`src/rtl/gb_cpu_common_pkg.sv`:
```
// Shared types and opcode constants for the CPU front end.
// Instruction-register state encoding and the special opcodes it recognises.
package gb_cpu_common_pkg;

  typedef enum logic [1:0] {
    FETCH   = 2'd0,
    CB_PEND = 2'd1,
    HALT    = 2'd2
  } ir_state_t;

  localparam logic [7:0] OPC_NOP = 8'h00;
  localparam logic [7:0] OPC_CB  = 8'hCB;

endpackage

```
`src/rtl/gb_cpu_ir.sv`:
```
// Instruction register: latches fetched opcodes, tracks the CB prefix page,
// injects interrupt dispatch and implements HALT, including the HALT bug.
module gb_cpu_ir
  import gb_cpu_common_pkg::*;
(
  input  logic       clk,
  input  logic       reset,
  input  logic [7:0] mem_rdata,
  input  logic       fetch_en,
  input  logic       ime,
  input  logic       int_pending,
  input  logic       halt_req,
  output logic [7:0] opcode,
  output logic       cb_prefix,
  output logic       isr_cmd,
  output logic       pc_inc,
  output logic       halted
);

  ir_state_t  state_q, state_d;
  logic [7:0] opcode_q, opcode_d;
  logic       cb_q, cb_d;
  logic       isr_q, isr_d;
  logic       halted_q, halted_d;
  logic       bug_q, bug_d;
  logic       isr_take;

  assign isr_take = (state_q == FETCH) && fetch_en && int_pending && ime;
  assign pc_inc   = fetch_en & ~halted_q & ~isr_take & ~bug_q;

  always_comb begin
    state_d  = state_q;
    opcode_d = opcode_q;
    cb_d     = cb_q;
    isr_d    = isr_q;
    halted_d = halted_q;
    bug_d    = bug_q;

    unique case (state_q)
      FETCH: begin
        if (fetch_en) begin
          bug_d = 1'b0;
          cb_d  = 1'b0;
          if (isr_take) begin
            opcode_d = OPC_NOP;
            isr_d    = 1'b1;
          end else begin
            opcode_d = mem_rdata;
            isr_d    = 1'b0;
            if (mem_rdata == OPC_CB) state_d = CB_PEND;
          end
        end
      end
      CB_PEND: begin
        if (fetch_en) begin
          bug_d    = 1'b0;
          opcode_d = mem_rdata;
          cb_d     = 1'b1;
          isr_d    = 1'b0;
          state_d  = FETCH;
        end
      end
      HALT: begin
        if (int_pending) begin
          state_d  = FETCH;
          halted_d = 1'b0;
          if (ime) begin
            opcode_d = OPC_NOP;
            cb_d     = 1'b0;
            isr_d    = 1'b1;
          end
        end
      end
      default: state_d = FETCH;
    endcase

    // Halt is evaluated against the post-fetch state so a same-cycle fetch wins.
    if (halt_req && (state_q != HALT) && (state_d == FETCH)) begin
      if (int_pending && !ime) begin
        bug_d = 1'b1;
      end else begin
        state_d  = HALT;
        halted_d = 1'b1;
      end
    end
  end

  always_ff @(posedge clk) begin
    if (reset) begin
      state_q  <= FETCH;
      opcode_q <= OPC_NOP;
      cb_q     <= 1'b0;
      isr_q    <= 1'b0;
      halted_q <= 1'b0;
      bug_q    <= 1'b0;
    end else begin
      state_q  <= state_d;
      opcode_q <= opcode_d;
      cb_q     <= cb_d;
      isr_q    <= isr_d;
      halted_q <= halted_d;
      bug_q    <= bug_d;
    end
  end

  assign opcode    = opcode_q;
  assign cb_prefix = cb_q;
  assign isr_cmd   = isr_q;
  assign halted    = halted_q;

endmodule

```
`config.mk`:
```
export PLATFORM = ihp-sg13g2
export DESIGN_NAME = gb_cpu_ir
export DESIGN_NICKNAME = d
export VERILOG_FILES = /design/src/rtl/gb_cpu_common_pkg.sv /design/src/rtl/gb_cpu_ir.sv
export SDC_FILE = /design/constraint.sdc
export NUM_CORES = 1
export LEC_CHECK = 0
export BUFFER_PORTS_ARGS = -buffer_cell sg13g2_buf_1
export CAP_MARGIN = 10
export CORE_ASPECT_RATIO = 1.1
export CORE_MARGIN = 20
export CORE_UTILIZATION = 25
export DETAILED_ROUTE_END_ITERATION = 16
export PLACE_DENSITY = 0.51
export SLEW_MARGIN = 20
export SYNTH_ARGS = -nofsm -noshare
export SYNTH_HDL_FRONTEND = slang
export SYNTH_SLANG_ARGS = --single-unit
```
`constraint.sdc`:
```
create_clock -name clk -period 0.85 [get_ports clk]
set_input_delay 0.2125 -clock clk [delete_from_list [all_inputs] [get_ports clk]]
set_output_delay 0.2125 -clock clk [all_outputs]
set_load 0.01 [all_outputs]
```
# Word-level counts from Yosys, hierarchy flattened
# Index checks and enable logic that the tools add are counted.
# classes
eq_ne,8
n_bitwise,6
mux,32
reduce_logical,12
# op_table
operator,n
$mux W8,5
$pmux W8 S3,1
$mux W1,16
$mux W2,7
$ne A2 B2 Y1 const B,5
$eq A8 B8 Y1 const B,1
$logic_and A1 B1 Y1,6
$pmux W1 S3,2
$pmux W2 S3,1
$reduce_and A5 Y1,1
$logic_not A2 Y1,2
$and A1 B1 Y1,3
$not A1 Y1,3
$reduce_bool A3 Y1,1
$eq A2 B1 Y1 const B,1
$eq A2 B2 Y1 const B,1
$reduce_or A2 Y1,1
$logic_not A1 Y1,1
# word_totals
ff_bits,14
out_inout_bits,12

# Logic depth before layout (Yosys ltp)
# Gate-level depths: netlist (run 1).
# depth
word_depth,10
depth_mapped,6

# Least setup slack after synthesis (run 1)
# No wires, ideal clock.
# synth_path
kind,input to register
start,input port mem_rdata[7]
end,register halted_q (netlist: halted)
n_path_buf,0
path_stages,5
path_slack_ps,-59
t_arrival_ps,786
t_required_ps,727
cell_sequence,and2_1 -> and4_1 -> a221oi_1 -> a22oi_1 -> a21oi_1
# synth_between
elab_chain_cells,8
# synth_rtl
item,line_no,text
from (decl),gb_cpu_ir.sv:8,"input logic [7:0] mem_rdata,"
$eq A8 B8 Y1,gb_cpu_ir.sv:50,if (mem_rdata == OPC_CB) state_d = CB_PEND;
$mux W2,gb_cpu_ir.sv:50,
$mux W2,gb_cpu_ir.sv:44,if (isr_take) begin
$mux W2,gb_cpu_ir.sv:41,if (fetch_en) begin
$pmux W2 S3,gb_cpu_ir.sv:39,unique case (state_q)
$logic_not A2 Y1,gb_cpu_ir.sv:78,if (halt_req && (state_q != HALT) && (state_d == FETCH)) begin
$logic_and A1 B1 Y1,gb_cpu_ir.sv:78,
$mux W1,gb_cpu_ir.sv:78,
to (signal assigned),gb_cpu_ir.sv:101,halted_q <= halted_d;
to (decl),gb_cpu_ir.sv:24,"logic halted_q, halted_d;"
# Every way passes these cells.
# A chain may end at the register's enable or synchronous reset.

# Worst setup path in the final report (run 1)
# layout_path
start,register state_q[0]
end,register isr_q (netlist: isr_cmd)
# layout_between
elab_chain_cells,7
# layout_rtl
item,line_no,text
from (decl),gb_cpu_ir.sv:20,"ir_state_t state_q, state_d;"
from (signal assigned),gb_cpu_ir.sv:97,state_q <= state_d;
$logic_not A2 Y1,"gb_cpu_ir.sv:28, gb_cpu_ir.sv:39",
$logic_and A1 B1 Y1 (3 in series),gb_cpu_ir.sv:28,assign isr_take = (state_q == FETCH) && fetch_en && int_pending && ime;
$mux W1,gb_cpu_ir.sv:44,
$mux W1,gb_cpu_ir.sv:41,
$pmux W1 S3,gb_cpu_ir.sv:39,
to (signal assigned),gb_cpu_ir.sv:100,isr_q <= isr_d;
to (decl),gb_cpu_ir.sv:23,"logic isr_q, isr_d;"
# Several ways; a longest one is shown, not always the timed one. The select of a mux whose other input is x is not followed.

==> results of run 1 <==
==> final timing paths <==
| path | endpoint | slack (ns) | depth (start not counted) |
|---|---|---|---|
| min reg2reg | isr_cmd$_SDFFE_PP0P_ | 0.32 | 2 |
| max reg2reg | isr_cmd$_SDFFE_PP0P_ | -0.19 | 7 |
| max | isr_cmd$_SDFFE_PP0P_ | -0.19 | 7 |
| min | opcode[3]$_SDFFE_PP0P_ | 0.24 | 3 |
==> through the flow <==
stage | hold WS, ns | std cells | TNS (ns) | util [%]
after floorplan | 0.265 | 84 | -0.150 | -
after global placement | 0.289 | 131 | -1.77 | 36.9
after detailed placement | 0.294 | 131 | -1.89 | 36.9
after CTS | 0.243 | 146 | -1.78 | 40.8
after global routing | 0.242 | 148 | -2.96 | 41.8
final | 0.243 | 148 | -2.09 | 41.8
==> sequential cells by signal, indices dropped and copies added (netlist names) <==
register	cells
bug_q	1
cb_prefix	1
halted	1
isr_cmd	1
opcode	8
state_q	2
==> kinds of logic (layout without fill, tap and decap cells) <==
logic type,count (synthesis),in the layout,synth area share [%]
and+or+nand+nor,31,31,22.7
AOI/OAI and AO/OA,19,19,16.4
DFF,14,14,57.1
buffers and inverters,6,70,3.17
other,1,14,0.604
==> placed cells by master, fill, tap and decap left out, drive strengths merged <==
master,count
nand2b,2
a21oi,3
tiehi,14
nor2,15
nor4,2
a221oi,1
buf,66
nor2b,3
and2,2
a22oi,11
inv,4
dfrbpq,14
nand2,3
and4,1
o21ai,4
nor3,3
==> metal layers <==
layer   up-vias  GRT usage, %  share of wire, %
Metal5        -             0                 0
Metal2      308          11.7                62
Metal3        4          4.77                37
Metal1      404             -                 -
Metal4        0             0               1.3
==> timing repair <==
| item | in CTS | in global routing |
|---|---|---|
| pin swaps | 15 | 8 |
| hold buffers | 0 | 0 |
| setup buffers | 12 | 2 |
| endpoints found under the hold margin | 0 | 0 |
| gates resized for setup | 8 | 6 |
| endpoints found under the setup margin | 14 | 14 |
==> tightest hold or removal path, cell delays in order <==
cell	delay (ns)
buf_1	0.06
a22oi_1	0.08
nor2_1	0.04
==> power groups by stage <==
stage	Combinational, W	Clock, W	Sequential [W]
floorplan	0.0000727	0	0.000960
global placement	0.000162	0	0.000956
detailed placement	0.000166	0	0.000956
CTS	0.000186	0.000231	0.000935
global route	0.000219	0.000252	0.000937
finish	0.000198	0.000223	0.000936
==> layout make-up <==
cell class              count  area, um2  share of cell area (%)
repair buffers             62        510                    27.3
clock buffers               4       34.5                    1.84
flip-flops and latches     14        689                    36.9
multi-input cells          50        513                    27.4
inverters                   4       21.8                    1.16
tie cells                  14        102                    5.43
==> impl_metrics.env, run 1 <==
export IMPL_status="finished, violations left"
export IMPL_violations="setup timing"
export IMPL_place_gp_congestion=0.505
export IMPL_layout_nets=163
export IMPL_vias_per_cell=4.84
export IMPL_cts_tree="built"
export IMPL_drt_iter0_markers=39
export IMPL_hold_violations=0
export IMPL_wl_metal2_mm=1.96
export IMPL_synth_most_common_cell="nor2_1"
export IMPL_power_frac_clock_pct=16.4
export IMPL_fin_crit_ns=1.04
export IMPL_max_freq_mhz=957
export IMPL_antenna_found_initial=0
export IMPL_min_period_over_period_pct=123
export IMPL_ys_seq_area_share_pct=57.1
export IMPL_yosysUniqueCellTypes=19
export IMPL_path_clk_slew_ns=0.09
export IMPL_power_total_w=0.00136
export IMPL_cp_buffers_inverters=2
export IMPL_pwr_share_comb_pct=14.6
export IMPL_cpMostUsedCell="o21ai_1"
export IMPL_grt_pass1_vias=746
export IMPL_finalSetupViolCount=14
export IMPL_core_um2=4470
export IMPL_hpwl_mm=2.41
export IMPL_slowest_delay_ns=0.22
export IMPL_final_area_um2=1870
export IMPL_area_growth_synth_to_final_pct=55.7
export IMPL_hp_start="mem_rdata[3]"
export IMPL_postSynthAreaPerCell_um2=16.9
export IMPL_ys_ff_latch=14
export IMPL_fillCellCount=298
export IMPL_taps=0
export IMPL_critical_path_startpoint="state_q[0]$_SDFF_PP0_"
export IMPL_cts_sinks=14
export IMPL_netlist_top_cells_count="nor2_1, dfrbpq_1, a22oi_1"
export IMPL_p_int_w=0.00110
export IMPL_dr_total_vias=716
export IMPL_die_h_um=113
export IMPL_synthesis_instances=71
export IMPL_worstPathArrival_ns=1.11
export IMPL_synth_area_top_cells="dfrbpq_1, a22oi_1, nor2_1, o21ai_1, a21oi_1"
export IMPL_row_count=18
export IMPL_grt_max_degree=9
export IMPL_cts_buffers=3
export IMPL_crit_path_top_delay_cell="dfrbpq_2"
export IMPL_hold_path_class="in2reg"
export IMPL_path_cells="buf_8 -> nand2b_2 -> o21ai_1 -> o21ai_1 -> buf_4 -> nor2b_2 -> nor3_2"
export IMPL_routed_wl_mm=3.19
export IMPL_cts_buffer_depth=2
export IMPL_worstMarginPinSlew_ns=0.179
export IMPL_synth_flop_cell="dfrbpq_1"
export IMPL_path_class="reg2reg"
export IMPL_grt_setup_unrepaired="yes"
export IMPL_die_area_um2=12000
export IMPL_grt_overflow=0
export IMPL_worst_slack_ns=-0.195
export IMPL_drv_fanout=0
export IMPL_io_pin_count=26
export IMPL_place_ws_ns=-0.222
export IMPL_pwr_share_seq_pct=69.0
export IMPL_avgRoutedWirePerCell_um=21.6
export IMPL_final_antenna_net_count=0
export IMPL_switchingPower_w=0.000258
export IMPL_cp_end_kind="flip-flop"
export IMPL_critical_path_top_delay_family="simple AND/OR/NAND/NOR gates"
export IMPL_startpoint_type="flip-flop"
export IMPL_clock_skew_ns=0.00724
export IMPL_slew_violations=0
export IMPL_cellLeakagePower_nw=169
export IMPL_p_per_area_nw_per_um2=725
export IMPL_max_slew_margin_pct=92.9
export IMPL_track_usage_pct=3.89
export IMPL_path_max_fanout=6
export IMPL_wl_metal3_mm=1.19
export IMPL_drive_gt1_share_pct=16.9
export IMPL_die_w_um=106
export IMPL_wl_metal4_um=41
export IMPL_ir_drop_mv=3.95
export IMPL_clk_root_buffer_cell="buf_2"
export IMPL_syn_cell_area_um2=1200
export IMPL_synth_top_cell_by_area="dfrbpq_1"
export IMPL_p_sw_share_pct=19.0
export IMPL_initial_core_util_pct=26.8
export IMPL_post_dp_cell_area_um2=1650
export IMPL_clock_latency_ns=0.18
export IMPL_cap_violations=0
export IMPL_htreeDepth=1
export IMPL_crit_required_ns=0.92
export IMPL_port_buffers=25
export IMPL_timing_rr_start="state_q[0]$_SDFF_PP0_"
export IMPL_drc=0
export IMPL_grt_pass1_wl_mm=4.85
export IMPL_diodes=0
export IMPL_first_pass_iters=4
export IMPL_synth_top_area_share_pct=57.1
export IMPL_yosysWarnings=1
(Power assumes the default switching activity.)
==> run 2, diff against run 1 <==
PLACE_DENSITY = 0.55   (was 0.51)
==> run 2 against run 1 <==
  * Core utilization fell by 0.61 points
  * Fmax rose by 5.5%
  * Wire length fell by 4.0%
  * Critical endpoint is now state_q[1]$_SDFF_PP0_
  * First-iteration DRC count rose by 13%
  * Sequential power barely moved
  * Power barely moved
  * The run still ends with setup timing unresolved
  * Highest routed layer unchanged
==> impl_metrics.env, run 2 (synthesized netlist as in run 1, its figures left out) <==
export IMPL_worstPathArrival_ns=1.06
export IMPL_clk_root_buffer_cell="buf_2"
export IMPL_hold_violations=0
export IMPL_avgRoutedWirePerCell_um=21.3
export IMPL_holdWs_ns=0.227
export IMPL_htreeDepth=1
export IMPL_grt_pass1_wl_mm=4.54
export IMPL_first_pass_iters=4
export IMPL_cts_tree="built"
export IMPL_finalSetupViolCount=14
export IMPL_final_area_um2=1840
export IMPL_antenna_found_initial=0
export IMPL_critical_path_top_delay_family="compound AO/OA/AOI/OAI gates"
export IMPL_diodes=0
export IMPL_path_cells="buf_1 -> nor4_2 -> a221oi_1 -> buf_2 -> o21ai_1 -> a21oi_1"
export IMPL_place_gp_congestion=0.496
export IMPL_grt_overflow=0
export IMPL_worstMarginPinSlew_ns=0.187
export IMPL_startpoint_type="flip-flop"
export IMPL_ctsHoldBuffers=0
export IMPL_stdcell_count=144
export IMPL_clock_skew_ns=0.00177
export IMPL_path_max_fanout=5
export IMPL_io_pin_count=26
export IMPL_cap_violations=0
export IMPL_max_slew_margin_pct=92.6
export IMPL_dr_total_vias=726
export IMPL_grt_pass1_vias=721
export IMPL_status="finished, violations left"
export IMPL_cellLeakagePower_nw=170
export IMPL_port_buffers=25
export IMPL_routed_wl_mm=3.06
export IMPL_min_period_over_period_pct=117
export IMPL_cp_end_kind="flip-flop"
export IMPL_final_common_cell="buf_1"
export IMPL_vias_per_cell=5.04
export IMPL_cts_buffer_depth=2
export IMPL_die_h_um=113
export IMPL_drt_iter0_markers=44
export IMPL_drive_gt1_share_pct=15.3
export IMPL_initial_core_util_pct=26.8
export IMPL_row_count=18
export IMPL_grt_setup_unrepaired="yes"
export IMPL_die_area_um2=12000
export IMPL_path_class="reg2reg"
export IMPL_taps=0
export IMPL_ir_drop_mv=4.47
export IMPL_fin_crit_ns=0.990
export IMPL_worst_slack_ns=-0.140
export IMPL_area_growth_synth_to_final_pct=53.5
export IMPL_clock_latency_ns=0.18
export IMPL_violations="setup timing"
export IMPL_max_freq_mhz=1010
export IMPL_cp_buffers_inverters=2
export IMPL_drv_fanout=0
export IMPL_core_um2=4470
export IMPL_hold_path_class="in2reg"
export IMPL_drc=0
export IMPL_place_ws_ns=-0.188
export IMPL_die_w_um=106
export IMPL_slew_violations=0
export IMPL_crit_required_ns=0.92
export IMPL_grt_max_degree=9
export IMPL_p_per_area_nw_per_um2=736
export IMPL_path_clk_slew_ns=0.08
export IMPL_hpwl_mm=2.33
export IMPL_cts_buffers=3
export IMPL_final_antenna_net_count=0
export IMPL_dp_cells=134
export IMPL_post_dp_cell_area_um2=1690
export IMPL_largest_reg_flops=8
export IMPL_crit_path_top_delay_cell="dfrbpq_2"
export IMPL_cts_sinks=14
export IMPL_track_usage_pct=3.65
export IMPL_layout_nets=159
export IMPL_slowest_delay_ns=0.22
export IMPL_most_common_layout_cells="buf_1, nor2_1, tiehi"
[run 2: changes by cell type in the layout (fill, tap and decap cells not counted), sizes merged]
cell | before | now
buf | 66 | 62
[run 2: final cells by class]
class | count | area, um2
Multi-Input combinational cell | 50 | 510
Tie cell | 14 | 102
Sequential cell | 14 | 689
Fill cell | 294 | 2630
Inverter | 4 | 21.8
Clock buffer | 4 | 34.5
Timing Repair Buffer | 58 | 486
[run 2: through the flow]
stage	utilization [%]	total power [W]	TNS, ns
2_1_floorplan	-	0.00103	-0.150
3_3_place_gp	37.8	0.00112	-1.73
3_5_place_dp	37.8	0.00113	-1.83
4_1_cts	40.3	0.00136	-0.768
5_1_grt	41.2	0.00142	-1.70
6_report	41.2	0.00136	-0.861
[run 2: final timing paths]
| check | slack (ns) | endpoint | startpoint | cells past startpoint |
|---|---|---|---|---|
| max | -0.14 | state_q[1]$_SDFF_PP0_ | state_q[0]$_SDFF_PP0_ | 6 |
| min | 0.23 | opcode[3]$_SDFFE_PP0P_ | mem_rdata[3] | 3 |
| max reg2reg | -0.14 | state_q[1]$_SDFF_PP0_ | state_q[0]$_SDFF_PP0_ | 6 |
| min reg2reg | 0.32 | opcode[3]$_SDFFE_PP0P_ | opcode[3]$_SDFFE_PP0P_ | 2 |
[run 2: repair_timing]
action	CTS	global route
resized for setup	8	5
endpoints found under the setup margin	14	15
pin swaps	13	7
setup buffers	3	6
[run 2: tightest hold or removal path: cells and delay by family]
kind / cells / cell delay (ns)
and+or+nand+nor: 1 / 0.04
buffers and inverters: 1 / 0.06
AOI/OAI and AO/OA: 1 / 0.07
[run 2: where the power goes]
group	internal, W	switching (W)
logic	0.0000921	0.000103
clock network	0.0000844	0.000140
registers	0.000923	0.0000147
[run 2: metal layers]
metal	vias up	global-route usage, %	wire length (um)
Metal3	24	5.24	1230
Metal2	307	10.0	1670
Metal4	0	0	161
Metal5	-	0	0
Metal1	395	-	-
==> run 3, diff against run 2 <==
CORE_MARGIN = not set   (was 20)
==> run 3 against run 2 <==
  * The flow still finishes with violations (setup timing)
  * Register-to-register slack gained 0.04 ns
  * Worst hold slack improved by 0.0040 ns
  * Sequential power about the same
  * Cell count shrank 2.1%
  * Critical path depth is 2 lower
  * Via count shrank 2.8%
  * First-iteration DRC count down 50%
  * Critical path type is now reg2out
  * Critical endpoint is now pc_inc
  * Largest power group unchanged
  * Highest routed layer unchanged
==> impl_metrics.env, run 3 (synthesized netlist as in run 1, its figures left out) <==
export IMPL_clock_latency_ns=0.18
export IMPL_post_route_util_pct=39.8
export IMPL_hold_path_class="in2reg"
export IMPL_port_buffers=25
export IMPL_place_gp_congestion=0.493
export IMPL_p_sw_share_pct=18.6
export IMPL_die_area_um2=10900
export IMPL_max_slew_margin_pct=92.9
export IMPL_r2r_slack_ns=-0.10
export IMPL_violations="setup timing"
export IMPL_min_period_over_period_pct=117
export IMPL_io_pin_count=26
export IMPL_cp_num_cells=4
export IMPL_wl_metal3_mm=1.19
export IMPL_vias_per_cell=5.01
export IMPL_cts_buffer_depth=2
export IMPL_row_count=18
export IMPL_wl_metal4_um=39
export IMPL_drc=0
export IMPL_drive_gt1_share_pct=14.9
export IMPL_path_max_fanout=4
export IMPL_ir_drop_mv=3.74
export IMPL_cts_tree="built"
export IMPL_initial_core_util_pct=26.8
export IMPL_status="finished, violations left"
export IMPL_clock_skew_ns=0.00306
export IMPL_path_clk_slew_ns=0.08
export IMPL_cellLeakagePower_nw=170
export IMPL_crit_path_top_delay_cell="dfrbpq_2"
export IMPL_p_int_w=0.00109
export IMPL_taps=0
export IMPL_slowest_delay_ns=0.22
export IMPL_pwr_share_comb_pct=13.3
export IMPL_cts_sinks=14
export IMPL_die_h_um=108
export IMPL_first_pass_iters=4
export IMPL_ff2ff_path_depth=5
export IMPL_die_w_um=101
export IMPL_grt_pass1_vias=717
export IMPL_drt_iter0_markers=22
export IMPL_cp_end_kind="primary output"
export IMPL_grt_overflow=0
export IMPL_final_antenna_net_count=0
export IMPL_cp_buffers_inverters=2
export IMPL_drv_fanout=0
export IMPL_final_common_cell="buf_1"
export IMPL_path_cells="buf_2 -> nor3_2 -> nor4_2 -> buf_2"
export IMPL_switchingPower_w=0.000249
export IMPL_crit_required_ns=0.64
export IMPL_critical_path_startpoint="state_q[1]$_SDFF_PP0_"
export IMPL_clk_root_buffer_cell="buf_2"
export IMPL_worst_slack_ns=-0.142
export IMPL_largest_reg_flops=8
export IMPL_cap_violations=0
export IMPL_post_dp_cell_area_um2=1670
export IMPL_timing_rr_start="state_q[0]$_SDFF_PP0_"
export IMPL_antenna_found_initial=0
export IMPL_area_growth_synth_to_final_pct=48.3
export IMPL_holdWs_ns=0.231
export IMPL_setup_tns_ns=-1.06
export IMPL_grt_pass1_wl_mm=4.60
export IMPL_critical_path_top_delay_family="flip-flops"
export IMPL_routed_wl_mm=2.89
export IMPL_startpoint_type="flip-flop"
export IMPL_layout_nets=156
export IMPL_fin_crit_ns=0.992
export IMPL_hold_violations=0
export IMPL_path_class="reg2out"
export IMPL_cts_buffers=3
export IMPL_fillCellCount=308
export IMPL_grt_max_degree=9
export IMPL_worstMarginPinSlew_ns=0.179
export IMPL_ff_latch_area_um2=689
export IMPL_wl_metal2_mm=1.66
export IMPL_hpwl_mm=2.30
export IMPL_grt_setup_unrepaired="yes"
export IMPL_diodes=0
export IMPL_finalSetupViolCount=14
export IMPL_track_usage_pct=4.03
export IMPL_core_um2=4470
export IMPL_p_per_area_nw_per_um2=750
export IMPL_pwr_share_seq_pct=70.1
export IMPL_dr_total_vias=706
export IMPL_r2r_end="cb_prefix$_SDFFE_PP0P_"
export IMPL_htreeDepth=1
export IMPL_ctsHoldBuffers=0
export IMPL_power_frac_clock_pct=16.6
export IMPL_slew_violations=0
export IMPL_avgRoutedWirePerCell_um=20.5
export IMPL_final_area_um2=1780
export IMPL_worstPathArrival_ns=0.78
export IMPL_critPathCapture="pc_inc"
export IMPL_most_common_layout_cells="buf_1, nor2_1, tiehi"
export IMPL_cpMostUsedCell="buf_2"
export IMPL_max_freq_mhz=1010
export IMPL_multi_input_area_um2=497
## run 3: cell count changes in the layout (fill, tap and decap cells not counted)
| cell | change |
|---|---|
| buf_1 | -4 |
| buf_2 | +3 |
| buf_8 | -2 |
| nand2b_1 | +1 |
| nand2b_2 | -1 |
| nor3_1 | +1 |
| nor3_2 | -1 |
## run 3: layout make-up
cell class              count  area share, %
repair buffers             55           24.5
multi-input cells          50           27.9
clock buffers               4           1.93
tie cells                  14           5.70
inverters                   4           1.22
flip-flops and latches     14           38.7
## run 3: repair_timing
item,CTS,global route
pin swaps,10,2
setup buffers,4,2
setup endpoints to repair,14,15
resized for setup,4,6
endpoints found under the hold margin,0,0
## run 3: how the worst min path moves through the flow
stage,from,end,slack (ns),depth (start not counted)
2_1_floorplan,reset,halted$_SDFF_PP0_,0.27,1
3_5_place_dp,isr_cmd$_SDFFE_PP0P_,isr_cmd$_SDFFE_PP0P_,0.29,2
4_1_cts,mem_rdata[6],opcode[6]$_SDFFE_PP0P_,0.22,3
6_report,mem_rdata[6],opcode[6]$_SDFFE_PP0P_,0.23,3
5_1_grt,mem_rdata[6],opcode[6]$_SDFFE_PP0P_,0.23,3
3_3_place_gp,isr_cmd$_SDFFE_PP0P_,isr_cmd$_SDFFE_PP0P_,0.29,2
## run 3: power groups by stage
| stage | registers, W | logic (W) | clock network (W) |
|---|---|---|---|
| after floorplan | 0.000960 | 0.0000727 | 0 |
| after global placement | 0.000955 | 0.000164 | 0 |
| after detailed placement | 0.000956 | 0.000167 | 0 |
| after CTS | 0.000935 | 0.000173 | 0.000237 |
| after global routing | 0.000935 | 0.000199 | 0.000269 |
| final | 0.000937 | 0.000178 | 0.000222 |
## run 3: worst register-to-register path, stage delays in order, from the launching register on
cell and delay, ns:
dfrbpq_2 0.22, nand2b_1 0.13, o21ai_1 0.19, buf_4 0.17, a22oi_1 0.07, nor2_1 0.06
## run 3: layer usage
layer	track usage (%)	vias to the layer above	part of all wire [%]
Metal5	0	-	0
Metal4	0	0	1.3
Metal3	5.32	11	41
Metal2	12.0	304	57
Metal1	-	391	-
## run 3: stage by stage
| step | total power (W) | instances | worst slack [ns] |
|---|---|---|---|
| after floorplan | 0.00103 | 84 | -0.0575 |
| after global placement | 0.00112 | 134 | -0.163 |
| after global routing | 0.00140 | 141 | -0.210 |
| after CTS | 0.00134 | 142 | -0.154 |
| final | 0.00134 | 141 | -0.142 |
| after detailed placement | 0.00112 | 134 | -0.183 |
